File: config.mk
export PLATFORM = ihp-sg13g2
export DESIGN_NAME = mult_seq_ctrl
export DESIGN_NICKNAME = d
export VERILOG_FILES = /design/src/rtl/mult_seq_ctrl.sv
export SDC_FILE = /design/constraint.sdc
export NUM_CORES = 1
export LEC_CHECK = 0
export BUFFER_PORTS_ARGS = -buffer_cell sg13g2_buf_1
export CORE_MARGIN = 20
export CORE_UTILIZATION = 36
export CTS_CLUSTER_SIZE = 6
export DETAILED_ROUTE_END_ITERATION = 16
export GPL_TIMING_DRIVEN = 0
export HOLD_SLACK_MARGIN = 0.06
export MAX_ROUTING_LAYER = Metal4
export SLEW_MARGIN = 20
export SYNTH_ARGS = -nofsm -noshare
export SYNTH_HDL_FRONTEND = slang
export SYNTH_SLANG_ARGS = --single-unit
File: constraint.sdc
create_clock -name clk -period 5.3 [get_ports clk]
set_input_delay 0.265 -clock clk [delete_from_list [all_inputs] [get_ports clk]]
set_output_delay 0.265 -clock clk [all_outputs]
set_load 0.005 [all_outputs]
File: src/rtl/mult_seq_ctrl.sv
// mult_seq_ctrl: button-driven sequential shift-add multiplier with compare flags.
// Ports:
//   clk, rst_n : clock and asynchronous active-low reset
//   sw         : [WIDTH-1:0] operand data, [WIDTH] compare enable
//   btn        : raw buttons, [0] load op1, [1] load op2, [2] start
//   led        : compare of new product against previous ({gt, eq, lt})
//   result     : last completed product
//   busy       : multiply in progress (RUN or CMP)
//   done       : one-cycle completion pulse
module mult_seq_ctrl #(
    parameter int WIDTH       = 8,
    parameter int SYNC_STAGES = 2
) (
    input  logic               clk,
    input  logic               rst_n,
    input  logic [WIDTH:0]     sw,
    input  logic [2:0]         btn,
    output logic [2:0]         led,
    output logic [2*WIDTH-1:0] result,
    output logic               busy,
    output logic               done
);
    localparam int CW = $clog2(WIDTH + 1);
    typedef enum logic [1:0] {IDLE, RUN, CMP} state_t;
    state_t                            r_state;
    logic [SYNC_STAGES-1:0][3:0]       r_sync;
    logic [2:0]                        r_btn_q;
    logic [WIDTH-1:0]                  r_op1, r_op2, r_mplier;
    logic [2*WIDTH-1:0]                r_mcand, r_acc, r_prev;
    logic [CW-1:0]                     r_cnt;
    logic [2:0]                        w_pulse;
    logic                              w_cmp_en;
    // the compare-enable switch rides the same synchronizer as the buttons
    assign w_pulse  = r_sync[SYNC_STAGES-1][2:0] & ~r_btn_q;
    assign w_cmp_en = r_sync[SYNC_STAGES-1][3];
    always_ff @(posedge clk or negedge rst_n) begin
        if (!rst_n) begin
            r_state  <= IDLE;
            r_sync   <= '0;
            r_btn_q  <= '0;
            r_op1    <= '0;
            r_op2    <= '0;
            r_mcand  <= '0;
            r_mplier <= '0;
            r_acc    <= '0;
            r_cnt    <= '0;
            r_prev   <= '0;
            result   <= '0;
            led      <= '0;
            busy     <= 1'b0;
            done     <= 1'b0;
        end else begin
            r_sync[0] <= {sw[WIDTH], btn};
            for (int i = 1; i < SYNC_STAGES; i++) r_sync[i] <= r_sync[i-1];
            r_btn_q <= r_sync[SYNC_STAGES-1][2:0];
            if (w_pulse[0]) r_op1 <= sw[WIDTH-1:0];
            if (w_pulse[1]) r_op2 <= sw[WIDTH-1:0];
            done <= 1'b0;
            case (r_state)
                IDLE: if (w_pulse[2]) begin
                    r_mcand  <= {{WIDTH{1'b0}}, r_op1};
                    r_mplier <= r_op2;
                    r_acc    <= '0;
                    r_cnt    <= '0;
                    busy     <= 1'b1;
                    r_state  <= RUN;
                end
                RUN: begin
                    if (r_mplier[0]) r_acc <= r_acc + r_mcand;
                    r_mcand  <= r_mcand << 1;
                    r_mplier <= r_mplier >> 1;
                    r_cnt    <= r_cnt + CW'(1);
                    if (r_cnt == CW'(WIDTH - 1)) r_state <= CMP;
                end
                CMP: begin
                    result  <= r_acc;
                    r_prev  <= r_acc;
                    done    <= 1'b1;
                    busy    <= 1'b0;
                    if (w_cmp_en) led <= {r_acc > r_prev, r_acc == r_prev, r_acc < r_prev};
                    r_state <= IDLE;
                end
                default: r_state <= IDLE;
            endcase
        end
    end
endmodule
* Word level (Yosys, flattened, before mapping)
Cells that the tools add are included.
Storage, ports and cells: register bits after elaboration 94, input bits 14, word-level logic and storage cells 50, output and inout port bits 21
Cells by class: bitwise operators 2, reduce and logical (&&, ||, !) cells 8, add/subtract/negate cells 2, magnitude comparators 2, equal/unequal tests 7, muxes and demuxes 15
Operators by type and width (count):
- case mux 16 bit (2 select lines) | 2
- two-way mux 16 bit | 3
- adder 16 bit | 1
- == test 16 bit | 1
- greater-than comparator 16 bit | 1
- less-than comparator 16 bit | 1
- case mux 8 bit (2 select lines) | 1
- two-way mux 8 bit | 1
- case mux 4 bit (2 select lines) | 1
- AND reduction 2 bit | 4
- != test 2 bit, second input constant | 3
- adder 4 x 1 -> 4 bit, second input constant | 1
- == test 4 x 3 -> 1 bit, second input constant | 1
- two-way mux 2 bit | 2
- two-way mux 4 bit | 1
- case mux 2 bit (2 select lines) | 1
- nonzero test 2 bit | 2
- bitwise AND 3 bit | 1
- inverter 3 bit | 1
- AND reduction 3 bit | 1
- == test 2 x 1 -> 1 bit, second input constant | 1
- == test 2 bit, second input constant | 1
- logical NOT 2 bit | 1
- two-way mux 1 bit | 2
- case mux 1 bit (2 select lines) | 1

* Logic depth before layout (Yosys ltp)
Gate-level depths: netlist of run 1.
word-level depth 4, gate-level depth with buffers 12, mapped depth without buffers 11

* Worst setup path before layout of run 1
Ideal clock, no wire load.
path kind reg-to-reg, start point reg r_acc[0], end point reg r_acc[15], required time 5.177 ns, setup slack 3.485 ns, period minus slack after synthesis 1.815 ns, stages on the path, launching flop included 13, data arrival time 1.691 ns, setup time 0.123 ns, buffers on the path 1, path through dfrbpq_1 -> buf_16 -> a21oi_2 -> a221oi_1 -> or2_1 -> a221oi_1 -> nand4_1 -> nand4_1 -> nand3b_1 -> a221oi_1 -> a21oi_1 -> nor4_2 -> o21ai_1
On the way: longest elaborated chain between the ends 3
Ends and longest elaborated chain:
- from (decl) | line 29 | logic [2*WIDTH-1:0] r_mcand, r_acc, r_prev;
- from (signal assigned) | line 69 | if (r_mplier[0]) r_acc <= r_acc + r_mcand;
- adder 16 bit | line 69
- two-way mux 16 bit | line 69
- case mux 16 bit (2 select lines) | line 59 | case (r_state)
Every way passes these cells. The select of a mux whose other input is x is not followed. A chain may end at the register's enable or synchronous reset.

* Final worst setup path of run 1
start point reg r_acc[5], end point reg r_acc[14]
The elaborated chain is that of the path after synthesis.

==> metrics.md, run 1 <==
| Metric | Value |
|---|---|
| Worst Setup Start Kind | flop |
| Largest net degree at the start of global routing | 17 |
| DR DRC count | 0 |
| Lkg Pwr | 903 nW |
| Slew HR | 0.825 |
| Die Height | 196 um |
| Latest clock arrival within the worst-skew pair | about 0.30 ns |
| Data required, critical path | 5.47 ns |
| Post-Layout Cell Count | 596 |
| Clk sinks | 94 |
| Worst Path Buf+Inv | 2 |
| Status | complete, but fails checks |
| Fin crit period | 2.22 ns |
| Worst Tran Pin Value | 0.438 ns |
| Worst setup EP type | flop |
| Sequential area share after synthesis | 0.526 |
| Synth Flop Type | dfrbpq_1 |
| Detailed-route vias per instance | just over 6 |
| Post-placement cell count | 573 |
| CTS Hold Buffers Added | 4 |
| CTS Buf Count | 17 |
| Fmax | 450 MHz |
| Routed wire length per instance | 24.3 um |
| Sw Share | 0.262 |
| Final slew viol count | 0 |
| Mapped Area | 0.00876 mm^2 |
| Yosys top cell by area | dfrbpq_1 |
| Total core area | ~0.024 mm^2 |
| Pwr/cell area | 272 mW/mm^2 |
| CTS Buffer Depth | 2 |
| Global-route wire length before repair | 23.5 mm |
| Crit-path slowest cell | a221oi_1 |
| #FFs+latches synth | 94 |
| Hold slack | around 0.17 ns |
| Cell variety after synth | 32 |
| Final period util | 0.420 |
| Clock share of power | 0.240 |
| Initial drt markers | 185 |
| RD Place Congestion | around 0.6 |
| CTS H-tree lvls | 4 |
| Total Routed Length | around 14 mm |
| Clk_skew | 0.00522 ns |
| Clk pin slew, worst setup/hold paths | approximately 0.030 ns |
| Ranking of synthesized cells by area | dfrbpq_1 (53%), o21ai_1 (6.3%), mux2_1 (5.2%) |
| Nets | 610 |
| Tap Count | 0 |
| Synth top cells by count | dfrbpq_1 (94), o21ai_1 (61), nand2_1 (55), a21oi_1 (33), inv_1 (30) |
| Die area | around 0.038 mm^2 |
| Core Util, Final | 0.429 |
| DRT antenna net count | 0 |
| Die Wd | 196 um |
| Row cnt | 40 |
| Total I/O pin count | 35 |
| Crit-path leading delay family | compound AO/OA/AOI/OAI gates |
| Comb power frac | 0.284 |
| Root buf cell | buf_8 |
| Max-fanout violation count | 1 |
| Peak supply drop | between 0.006 and 0.007 V |
| Drt pass-1 iters | 4 |
| Vias in the first global route | 3,774 |
| Violated checks | max-fanout violations |
| Initial Util | 0.372 |
| Maxcap violations | 0 |
| Syn Inst Count | 503 |
| # Post-CTS Setup Buffers | 0 |
| CTS tree | built |
| Setup Viol. Count Final | 0 |
| Final Hold Fails | 0 |
| Yosys Warn Count | 1 |
| Final worst slack | between 3 and 4 ns |
| Internal Power | 2.03 mW |
| Setup TNS | 0 ns |
| Avg Inst Size Synth | 17.4 um^2 |
| Hold crit path type | in -> reg |
| Dpl ws | 3.12 ns |
| RSZ-0062 raised after global routing | false |
| Sequential cell area | 0.00460 mm^2 |
| Area of the multi-input gates | 0.00352 mm^2 |
| Fraction of layout cells with a size suffix above 1 | 0.0570 |
| Detail Placement HPWL | 11.3 mm |
| Area growth from synthesis to layout | 15.2% |
| GRT Total Usage | 0.0727 |
| Max stage delay on crit path | 0.31 ns |
| GRT overflow | 0 |
| Seq pwr share | 0.476 |
| CP cell instances | buf_4 > buf_1 > xnor2_1 > nor3_1 > and4_1 > a221oi_1 > nand4_1 > nand4_1 > nand3b_1 > a221oi_1 > xor2_1 > a21oi_1 > o21ai_1 |
| Top cell type's share of synthesized area | 0.526 |
| N_diodes | 0 |
| Psw | ~0.72 mW |
| CTS resizes | 0 |
| Port Buf Inserts | 34 |
| Crit path DAT | 2.40 ns |
| Filler instances | 1,398 |
| Critical path fanouts, max | 8 |
| Initial antenna violation count | 0 |
| Post-Syn Nets | 517 |
| Crit Path Category | reg -> reg |
| Vias | 3,677 |
| Most frequent cell after synthesis | dfrbpq_1 |
==> per-layer routing <==
layer	track usage	vias up	wire, um
Metal5	-	-	0
Metal4	0.00459	0	630
Metal3	0.0863	106	6500
Metal2	0.123	1606	7330
Metal1	-	1965	-
==> sequential cells by signal (all words and copies together), names as in the netlist, 3 cells and up <==
signal,flops
r_mcand,16
r_sync,8
r_btn_q,3
r_mplier,8
r_prev,16
r_op2,8
r_op1,8
r_acc,16
r_cnt,4
led,3
==> placed cells by master (no fill, tap or decap), types with 9 or more instances in the layout <==
cell / count
buf_16: 18
inv_1: 32
a21o_1: 15
xor2_1: 9
nor3_1: 10
xnor2_1: 21
nand2b_1: 12
dfrbpq_1: 94
buf_1: 96
a21oi_1: 33
o21ai_1: 61
a22oi_1: 11
nand4_1: 9
mux2_1: 25
and2_1: 18
nand2_1: 55
nor2_1: 19
==> area by class of cell <==
cell class / instances / share of cell area
clock inverter: 2 / 0.00108
timing repair buffer: 74 / 0.0568
clock buffer: 17 / 0.0743
inverter: 30 / 0.0162
buffer: 40 / 0.0466
multi-input combinational: 339 / 0.349
sequential: 94 / 0.456
==> stage by stage <==
step,area [um^2],power [mW]
6_report,10100,2.75
5_1_grt,10100,2.90
4_1_cts,10100,2.77
3_5_place_dp,9270,2.10
3_3_place_gp,9000,2.04
2_1_floorplan,8760,1.87
==> cell families (layout without fill, tap and decap cells) <==
kind of cell | count (synthesis) | in the layout | synth area share
AND/OR/NAND/NOR | 156 | 156 | 0.154
flip-flops | 94 | 94 | 0.526
XOR/XNOR | 30 | 30 | 0.0497
AO/OA/AOI/OAI | 127 | 127 | 0.144
buffers and inverters | 70 | 163 | 0.0723
multiplexers | 26 | 26 | 0.0541
==> worst paths after layout <==
| check | start | endpoint | slack [ns] | cells after the start |
|---|---|---|---|---|
| setup reg to reg | r_acc[5] | r_acc[14] | 3.08 | 13 |
| hold / removal | sw[5] | r_op1[5] | 0.17 | 2 |
| max in group asynchronous | rst_n | r_op2[3] | 4.24 | 5 |
| setup / recovery | r_acc[5] | r_acc[14] | 3.08 | 13 |
| min in group asynchronous | rst_n | r_acc[4] | 0.40 | 2 |
| hold reg to reg | r_sync[2] | r_sync[6] | 0.19 | 0 |
==> power by group through the flow <==
| stage | registers [mW] | logic (mW) | clock network (mW) |
|---|---|---|---|
| final | 1.31 | 0.780 | 0.660 |
| after detailed placement | 1.32 | 0.779 | 0 |
| after CTS | 1.31 | 0.786 | 0.673 |
| after floorplan | 1.30 | 0.573 | 0 |
| after global routing | 1.32 | 0.879 | 0.700 |
| after global placement | 1.32 | 0.725 | 0 |
(Power assumes the default switching activity.)
==> run 2: changes to the inputs <==
==> constraint.sdc (replaced) <==
create_clock -name clk -period 2.15 [get_ports clk]
set_input_delay 0.1075 -clock clk [delete_from_list [all_inputs] [get_ports clk]]
set_output_delay 0.1075 -clock clk [all_outputs]
set_load 0.005 [all_outputs]
==> run 2 against run 1 <==
The flow still finishes with violations (max-fanout violations); final cell count increased by 2.2%; hold slack improved by 0.024 ns; count of clock-buffer cells in the layout unchanged; fmax increased by 11%; clock power increased by 150%; non-clock buffer count increased by 13; critical path type unchanged; critical endpoint unchanged; highest routed layer unchanged.
==> metrics.md, run 2 (same netlist as run 1, synthesis figures left out) <==
| Metric | Value |
|---|---|
| Status | complete, but fails checks |
| Violated checks | max-fanout violations |
| Detail Placement HPWL | 11.3 mm |
| Filler instances | 1,384 |
| Initial drt markers | 204 |
| Biggest regs | r_acc (16), r_mcand (16), r_prev (16) |
| Clk_skew | between 0.002 and 0.003 ns |
| FF-to-FF path depth | 14 |
| Hold crit path type | reg -> reg |
| DR DRC count | 0 |
| Maxcap violations | 0 |
| Commonest non-fill, non-tap cell in the layout | buf_1 |
| Sequential cell area | around 0.0046 mm^2 |
| Clk sinks | 94 |
| CTS Buf Count | 17 |
| Worst Tran Pin Value | 0.443 ns |
| Setup Viol. Count Final | 0 |
| Fin crit period | roughly 2 ns |
| Initial Util | 0.372 |
| Fraction of layout cells with a size suffix above 1 | 0.0624 |
| Vias | 3,725 |
| Total I/O pin count | 35 |
| Final worst slack | 0.152 ns |
| Slew HR | 0.823 |
| Max-fanout violation count | 1 |
| CP cell instances | buf_16 > a21oi_2 > a221oi_1 > or2_1 > a221oi_1 > buf_1 > nand4_1 > nand4_1 > nand3b_1 > a221oi_1 > buf_2 > xor2_1 > a21oi_1 > o21ai_1 |
| Routed wire length per instance | approximately 24 um |
| Critical path fanouts, max | 8 |
| Area of the multi-input gates | between 0.003 and 0.004 mm^2 |
| Area growth from synthesis to layout | 17.3% |
| Final period util | 0.929 |
| Crit-path slowest cell | dfrbpq_1 |
| Die Wd | 196 um |
| CTS Buffer Depth | 2 |
| GRT overflow | 0 |
| R2R setup slack | 0.15 ns |
| Vias in the first global route | 3,801 |
| Hold path cells | 0 |
| Clk pin slew, worst setup/hold paths | ~0.030 ns |
| Global-route wire length before repair | around 24 mm |
| RR Startpoint | r_acc[1] |
| Port Buf Inserts | 34 |
| Drt pass-1 iters | 4 |
| Crit Path Category | reg -> reg |
| Total core area | 0.0235 mm^2 |
| Dpl ws | -0.0291 ns |
| Reg2Reg Capture Point | r_acc[14] |
| Metal3 WL | 6.55 mm |
| Data required, critical path | 2.32 ns |
| Hold Path End | r_sync[6] |
| Lkg Pwr | 896 nW |
| GRT Total Usage | 0.0731 |
| Wl on Metal2 | 7.25 mm |
| Beginning of the worst hold path | r_sync[2] |
| DRT antenna net count | 0 |
| Latest clock arrival within the worst-skew pair | 0.29 ns |
| Die area | 0.0384 mm^2 |
| Row cnt | 40 |
| Tap Count | 0 |
| Commonest cells after routing, fill and taps aside | buf_1 (98), dfrbpq_1 (93), o21ai_1 (61), nand2_1 (55), a21oi_1 (33) |
| N_diodes | 0 |
| Metal4 wire len | 750 um |
| Peak supply drop | 0.0138 V |
| Crit path DAT | 2.17 ns |
| Cell repeated most along the worst path | a221oi_1 |
| Largest net degree at the start of global routing | 17 |
| Pwr/cell area | 661 mW/mm^2 |
| Detailed-route vias per instance | 6.12 |
| Die Height | between 150 and 200 um |
| Max stage delay on crit path | roughly 0.20 ns |
| Root buf cell | buf_8 |
| Final slew viol count | 0 |
| Placed cell areas | 0.00927 mm^2 |
| Finished layout cell area | between 0.01 and 0.015 mm^2 |
| Nets | a little over 600 |
| CTS H-tree lvls | 4 |
| CTS tree | built |
| Total Routed Length | 14.6 mm |
| RD Place Congestion | approximately 0.60 |
| Fmax | 500 MHz |
| Worst Setup Start Kind | flop |
| Initial antenna violation count | 0 |
| Final Hold Fails | 0 |
| Worst setup EP type | flop |
run 2: layout make-up:
class                           instances  area share
Sequential cell                        94       0.448
Clock buffer                           17      0.0729
Multi-Input combinational cell        339       0.343
Inverter                               30      0.0159
Clock inverter                          2     0.00106
Timing Repair Buffer                   87      0.0736
Buffer                                 40      0.0457
run 2: per-stage QoR:
| stage | power, mW | util | TNS, ns | cells | hold WS (ns) |
|---|---|---|---|---|---|
| 2_1_floorplan | 4.61 | - | 0 | 503 | 0.140 |
| 6_report | 6.79 | 0.437 | 0 | 609 | 0.192 |
| 4_1_cts | 6.84 | 0.435 | 0 | 605 | 0.193 |
| 3_5_place_dp | 5.17 | 0.394 | -0.0374 | 573 | 0.184 |
| 5_1_grt | 7.17 | 0.437 | -0.00763 | 609 | 0.198 |
| 3_3_place_gp | 5.03 | 0.383 | -32.85 | 537 | 0.186 |
run 2: worst max-delay path by stage:
stage                endpoint  slack (ns)      from
detailed placement  r_acc[14]       -0.03  r_acc[5]
CTS                 r_acc[14]        0.02  r_acc[5]
floorplan           r_acc[15]        0.34  r_acc[0]
global route        r_acc[14]      -0.008  r_acc[4]
global placement    r_prev[1]       -0.39     rst_n
finish              r_acc[14]        0.15  r_acc[1]
run 2: routing by layer:
metal	part of all wire	GRT usage	vias up
Metal5	0	-	-
Metal4	0.052	0.00459	0
Metal3	0.45	0.0861	99
Metal2	0.50	0.125	1636
Metal1	-	-	1990
run 2: worst max-delay path, delay by kind of cell, from the launching register on:
kind | cells | cell delay (ns)
compound gates | 6 | 0.73
flops | 1 | 0.20
simple gates | 4 | 0.46
xor+xnor | 1 | 0.14
buf+inv | 3 | 0.34
run 2: repair_timing:
action	in CTS	in global routing
setup buffers	1	4
setup endpoints to repair	2	2
gates resized for setup	0	5
hold buffers	12	0
pin swaps	1	12
endpoints found under the hold margin	20	0
run 2: power by group:
part	internal [mW]	switching (mW)
combinational	0.863	1.08
clock	1.12	0.506
sequential	3.03	0.196
==> run 3: changes to the inputs <==
--- a/config.mk
+++ b/config.mk
@@ -6,6 +6,8 @@
 export NUM_CORES = 1
 export LEC_CHECK = 0
 export BUFFER_PORTS_ARGS = -buffer_cell sg13g2_buf_1
+export CELL_PAD_IN_SITES_DETAIL_PLACEMENT = 2
+export CELL_PAD_IN_SITES_GLOBAL_PLACEMENT = 2
 export CORE_MARGIN = 20
 export CORE_UTILIZATION = 36
 export CTS_CLUSTER_SIZE = 6
@@ -13,6 +15,7 @@
 export GPL_TIMING_DRIVEN = 0
 export HOLD_SLACK_MARGIN = 0.06
 export MAX_ROUTING_LAYER = Metal4
+export PLACE_DENSITY_LB_ADDON = 0.1
 export SLEW_MARGIN = 20
 export SYNTH_ARGS = -nofsm -noshare
 export SYNTH_HDL_FRONTEND = slang
==> run 3 against run 2 <==
The flow still finishes with violations (max-fanout violations); clock skew hardly changed; hold slack worse by 0.00090 ns; via count is 3.0% higher.
==> metrics.md, run 3 (same netlist as run 1, synthesis figures left out) <==
| Metric | Value |
|---|---|
| Status | complete, but fails checks |
| Violated checks | max-fanout violations |
| Total I/O pin count | 35 |
| CP cell instances | buf_16 > a21o_1 > nand3_1 > nand3b_1 > a221oi_1 > buf_2 > nand4_1 > nand4_1 > nand3b_1 > a221oi_1 > buf_2 > a21oi_1 > xnor2_1 > o21ai_1 |
| Max-fanout violation count | 1 |
| Slew HR | 0.810 |
| Hold slack | 0.191 ns |
| GRT overflow | 0 |
| Data required, critical path | 2.32 ns |
| Pwr/cell area | 672 mW/mm^2 |
| Lkg Pwr | 874 nW |
| Latest clock arrival within the worst-skew pair | 0.30 ns |
| Vias | 3,837 |
| Detail Placement HPWL | 13.4 mm |
| Crit path DAT | 2.22 ns |
| Crit-path leading delay family | compound AO/OA/AOI/OAI gates |
| Total core area | 0.0235 mm^2 |
| Critical path fanouts, max | 7 |
| Commonest non-fill, non-tap cell in the layout | buf_1 |
| Die Height | ~200 um |
| Area growth from synthesis to layout | 18.1% |
| Crit-path slowest cell | a221oi_1 |
| DR DRC count | 0 |
| Port Buf Inserts | 34 |
| Routed wire length per instance | 28.6 um |
| Final worst slack | 0.105 ns |
| Detailed-route vias per instance | around 6.2 |
| Tap Count | 0 |
| Final slew viol count | 0 |
| Die Wd | 196 um |
| Row cnt | 40 |
| Final Power | 6.95 mW |
| Commonest cells after routing, fill and taps aside | buf_1 (113), dfrbpq_1 (87), o21ai_1 (61), nand2_1 (55), inv_1 (32) |
| Drt pass-1 iters | 4 |
| Dpl ws | -0.158 ns |
| Setup Viol. Count Final | 0 |
| CTS Buffer Depth | 2 |
| Root buf cell | buf_8 |
| CTS H-tree lvls | 4 |
| Initial antenna violation count | 0 |
| Clk pin slew, worst setup/hold paths | approximately 0.030 ns |
| Fraction of layout cells with a size suffix above 1 | 0.0694 |
| Vias in the first global route | 4,030 |
| RSZ-0062 raised after global routing | true |
| DRT antenna net count | 0 |
| Initial drt markers | 122 |
| Global-route wire length before repair | roughly 28 mm |
| Largest net degree at the start of global routing | 17 |
| CTS tree | built |
| Fmax | approximately 500 MHz |
| Nets | 634 |
| Total Routed Length | 17.8 mm |
| Die area | approximately 0.038 mm^2 |
| Final period util | 0.951 |
| Worst Path Buf+Inv | 3 |
| RD Place Congestion | roughly 0.6 |
| Setup TNS | 0 ns |
| Initial Util | 0.372 |
| Clk_skew | 0.00290 ns |
| Worst Tran Pin Value | 0.476 ns |
| Crit Path Category | reg -> reg |
| Biggest regs | r_acc (16), r_mcand (16), r_prev (16) |
| Worst setup EP type | flop |
| Final Hold Fails | 0 |
| Peak supply drop | 0.00580 V |
| Hold crit path type | in -> async |
| Clk sinks | 94 |
| Maxcap violations | 0 |
| Core Util, Final | 0.440 |
| Worst Setup Start Kind | flop |
| Max stage delay on crit path | ~0.24 ns |
| GRT Total Usage | 0.0869 |
| Fin crit period | 2.04 ns |
| CTS Buf Count | 17 |
| N_diodes | 0 |
run 3: cell types whose count changed in the layout (fill, tap and decap cells not counted), sizes merged:
cell | before | now
buf | 132 | 143
run 3: power by group:
group	switching, mW	total (mW)	internal [mW]
combinational	1.18	2.04	0.862
clock	0.534	1.65	1.12
sequential	0.215	3.25	3.04
run 3: final cells by class:
cell class	instances	area, um^2
plain buffers	34	312
clock buffers	17	749
clock inverters	2	10.9
fillers	1512	13200
inverters	30	163
multi-input cells	339	3540
flip-flops and latches	94	4620
repair buffers	104	951
run 3: worst register-to-register path, delay by kind of cell (launching register included):
kind / cells / stage delay [ns]
AND/OR/NAND/NOR: 5 / 0.56
flip-flops: 1 / 0.21
XOR/XNOR: 1 / 0.11
buffers and inverters: 3 / 0.36
AO/OA/AOI/OAI: 5 / 0.68
run 3: metrics by stage:
stage	std cells	area, um^2
5_1_grt	620	10300
6_report	620	10300
4_1_cts	607	10200
3_3_place_gp	537	9000
2_1_floorplan	503	8760
3_5_place_dp	573	9270
run 3: repair_timing:
action,4_1_cts,5_1_grt
hold endpoints to repair,20,0
pin swaps,3,16
gates resized for setup,0,21
setup buffers,3,19
setup endpoints to repair,2,3
hold buffers,12,0
run 3: path summary, 6_finish.rpt:
path                                 from         end  slack, ns  cells past startpoint
worst max-delay path             r_acc[6]   r_acc[15]       0.11                     14
worst max register to register   r_acc[6]   r_acc[15]       0.11                     14
worst min register to register  r_sync[2]   r_sync[6]       0.19                      0
worst min-delay path                rst_n  r_mcand[7]       0.19                      2
min in group clk                r_sync[2]   r_sync[6]       0.19                      0
max in group asynchronous           rst_n    r_op2[2]       1.18                      5
run 3: metal layers:
| metal | share of wire | wire (um) | vias up | track usage |
|---|---|---|---|---|
| Metal5 | 0 | 0 | - | - |
| Metal2 | 0.57 | 10100 | 1771 | 0.165 |
| Metal1 | - | - | 2018 | - |
| Metal3 | 0.42 | 7450 | 48 | 0.0939 |
| Metal4 | 0.013 | 238 | 0 | 0.000229 |
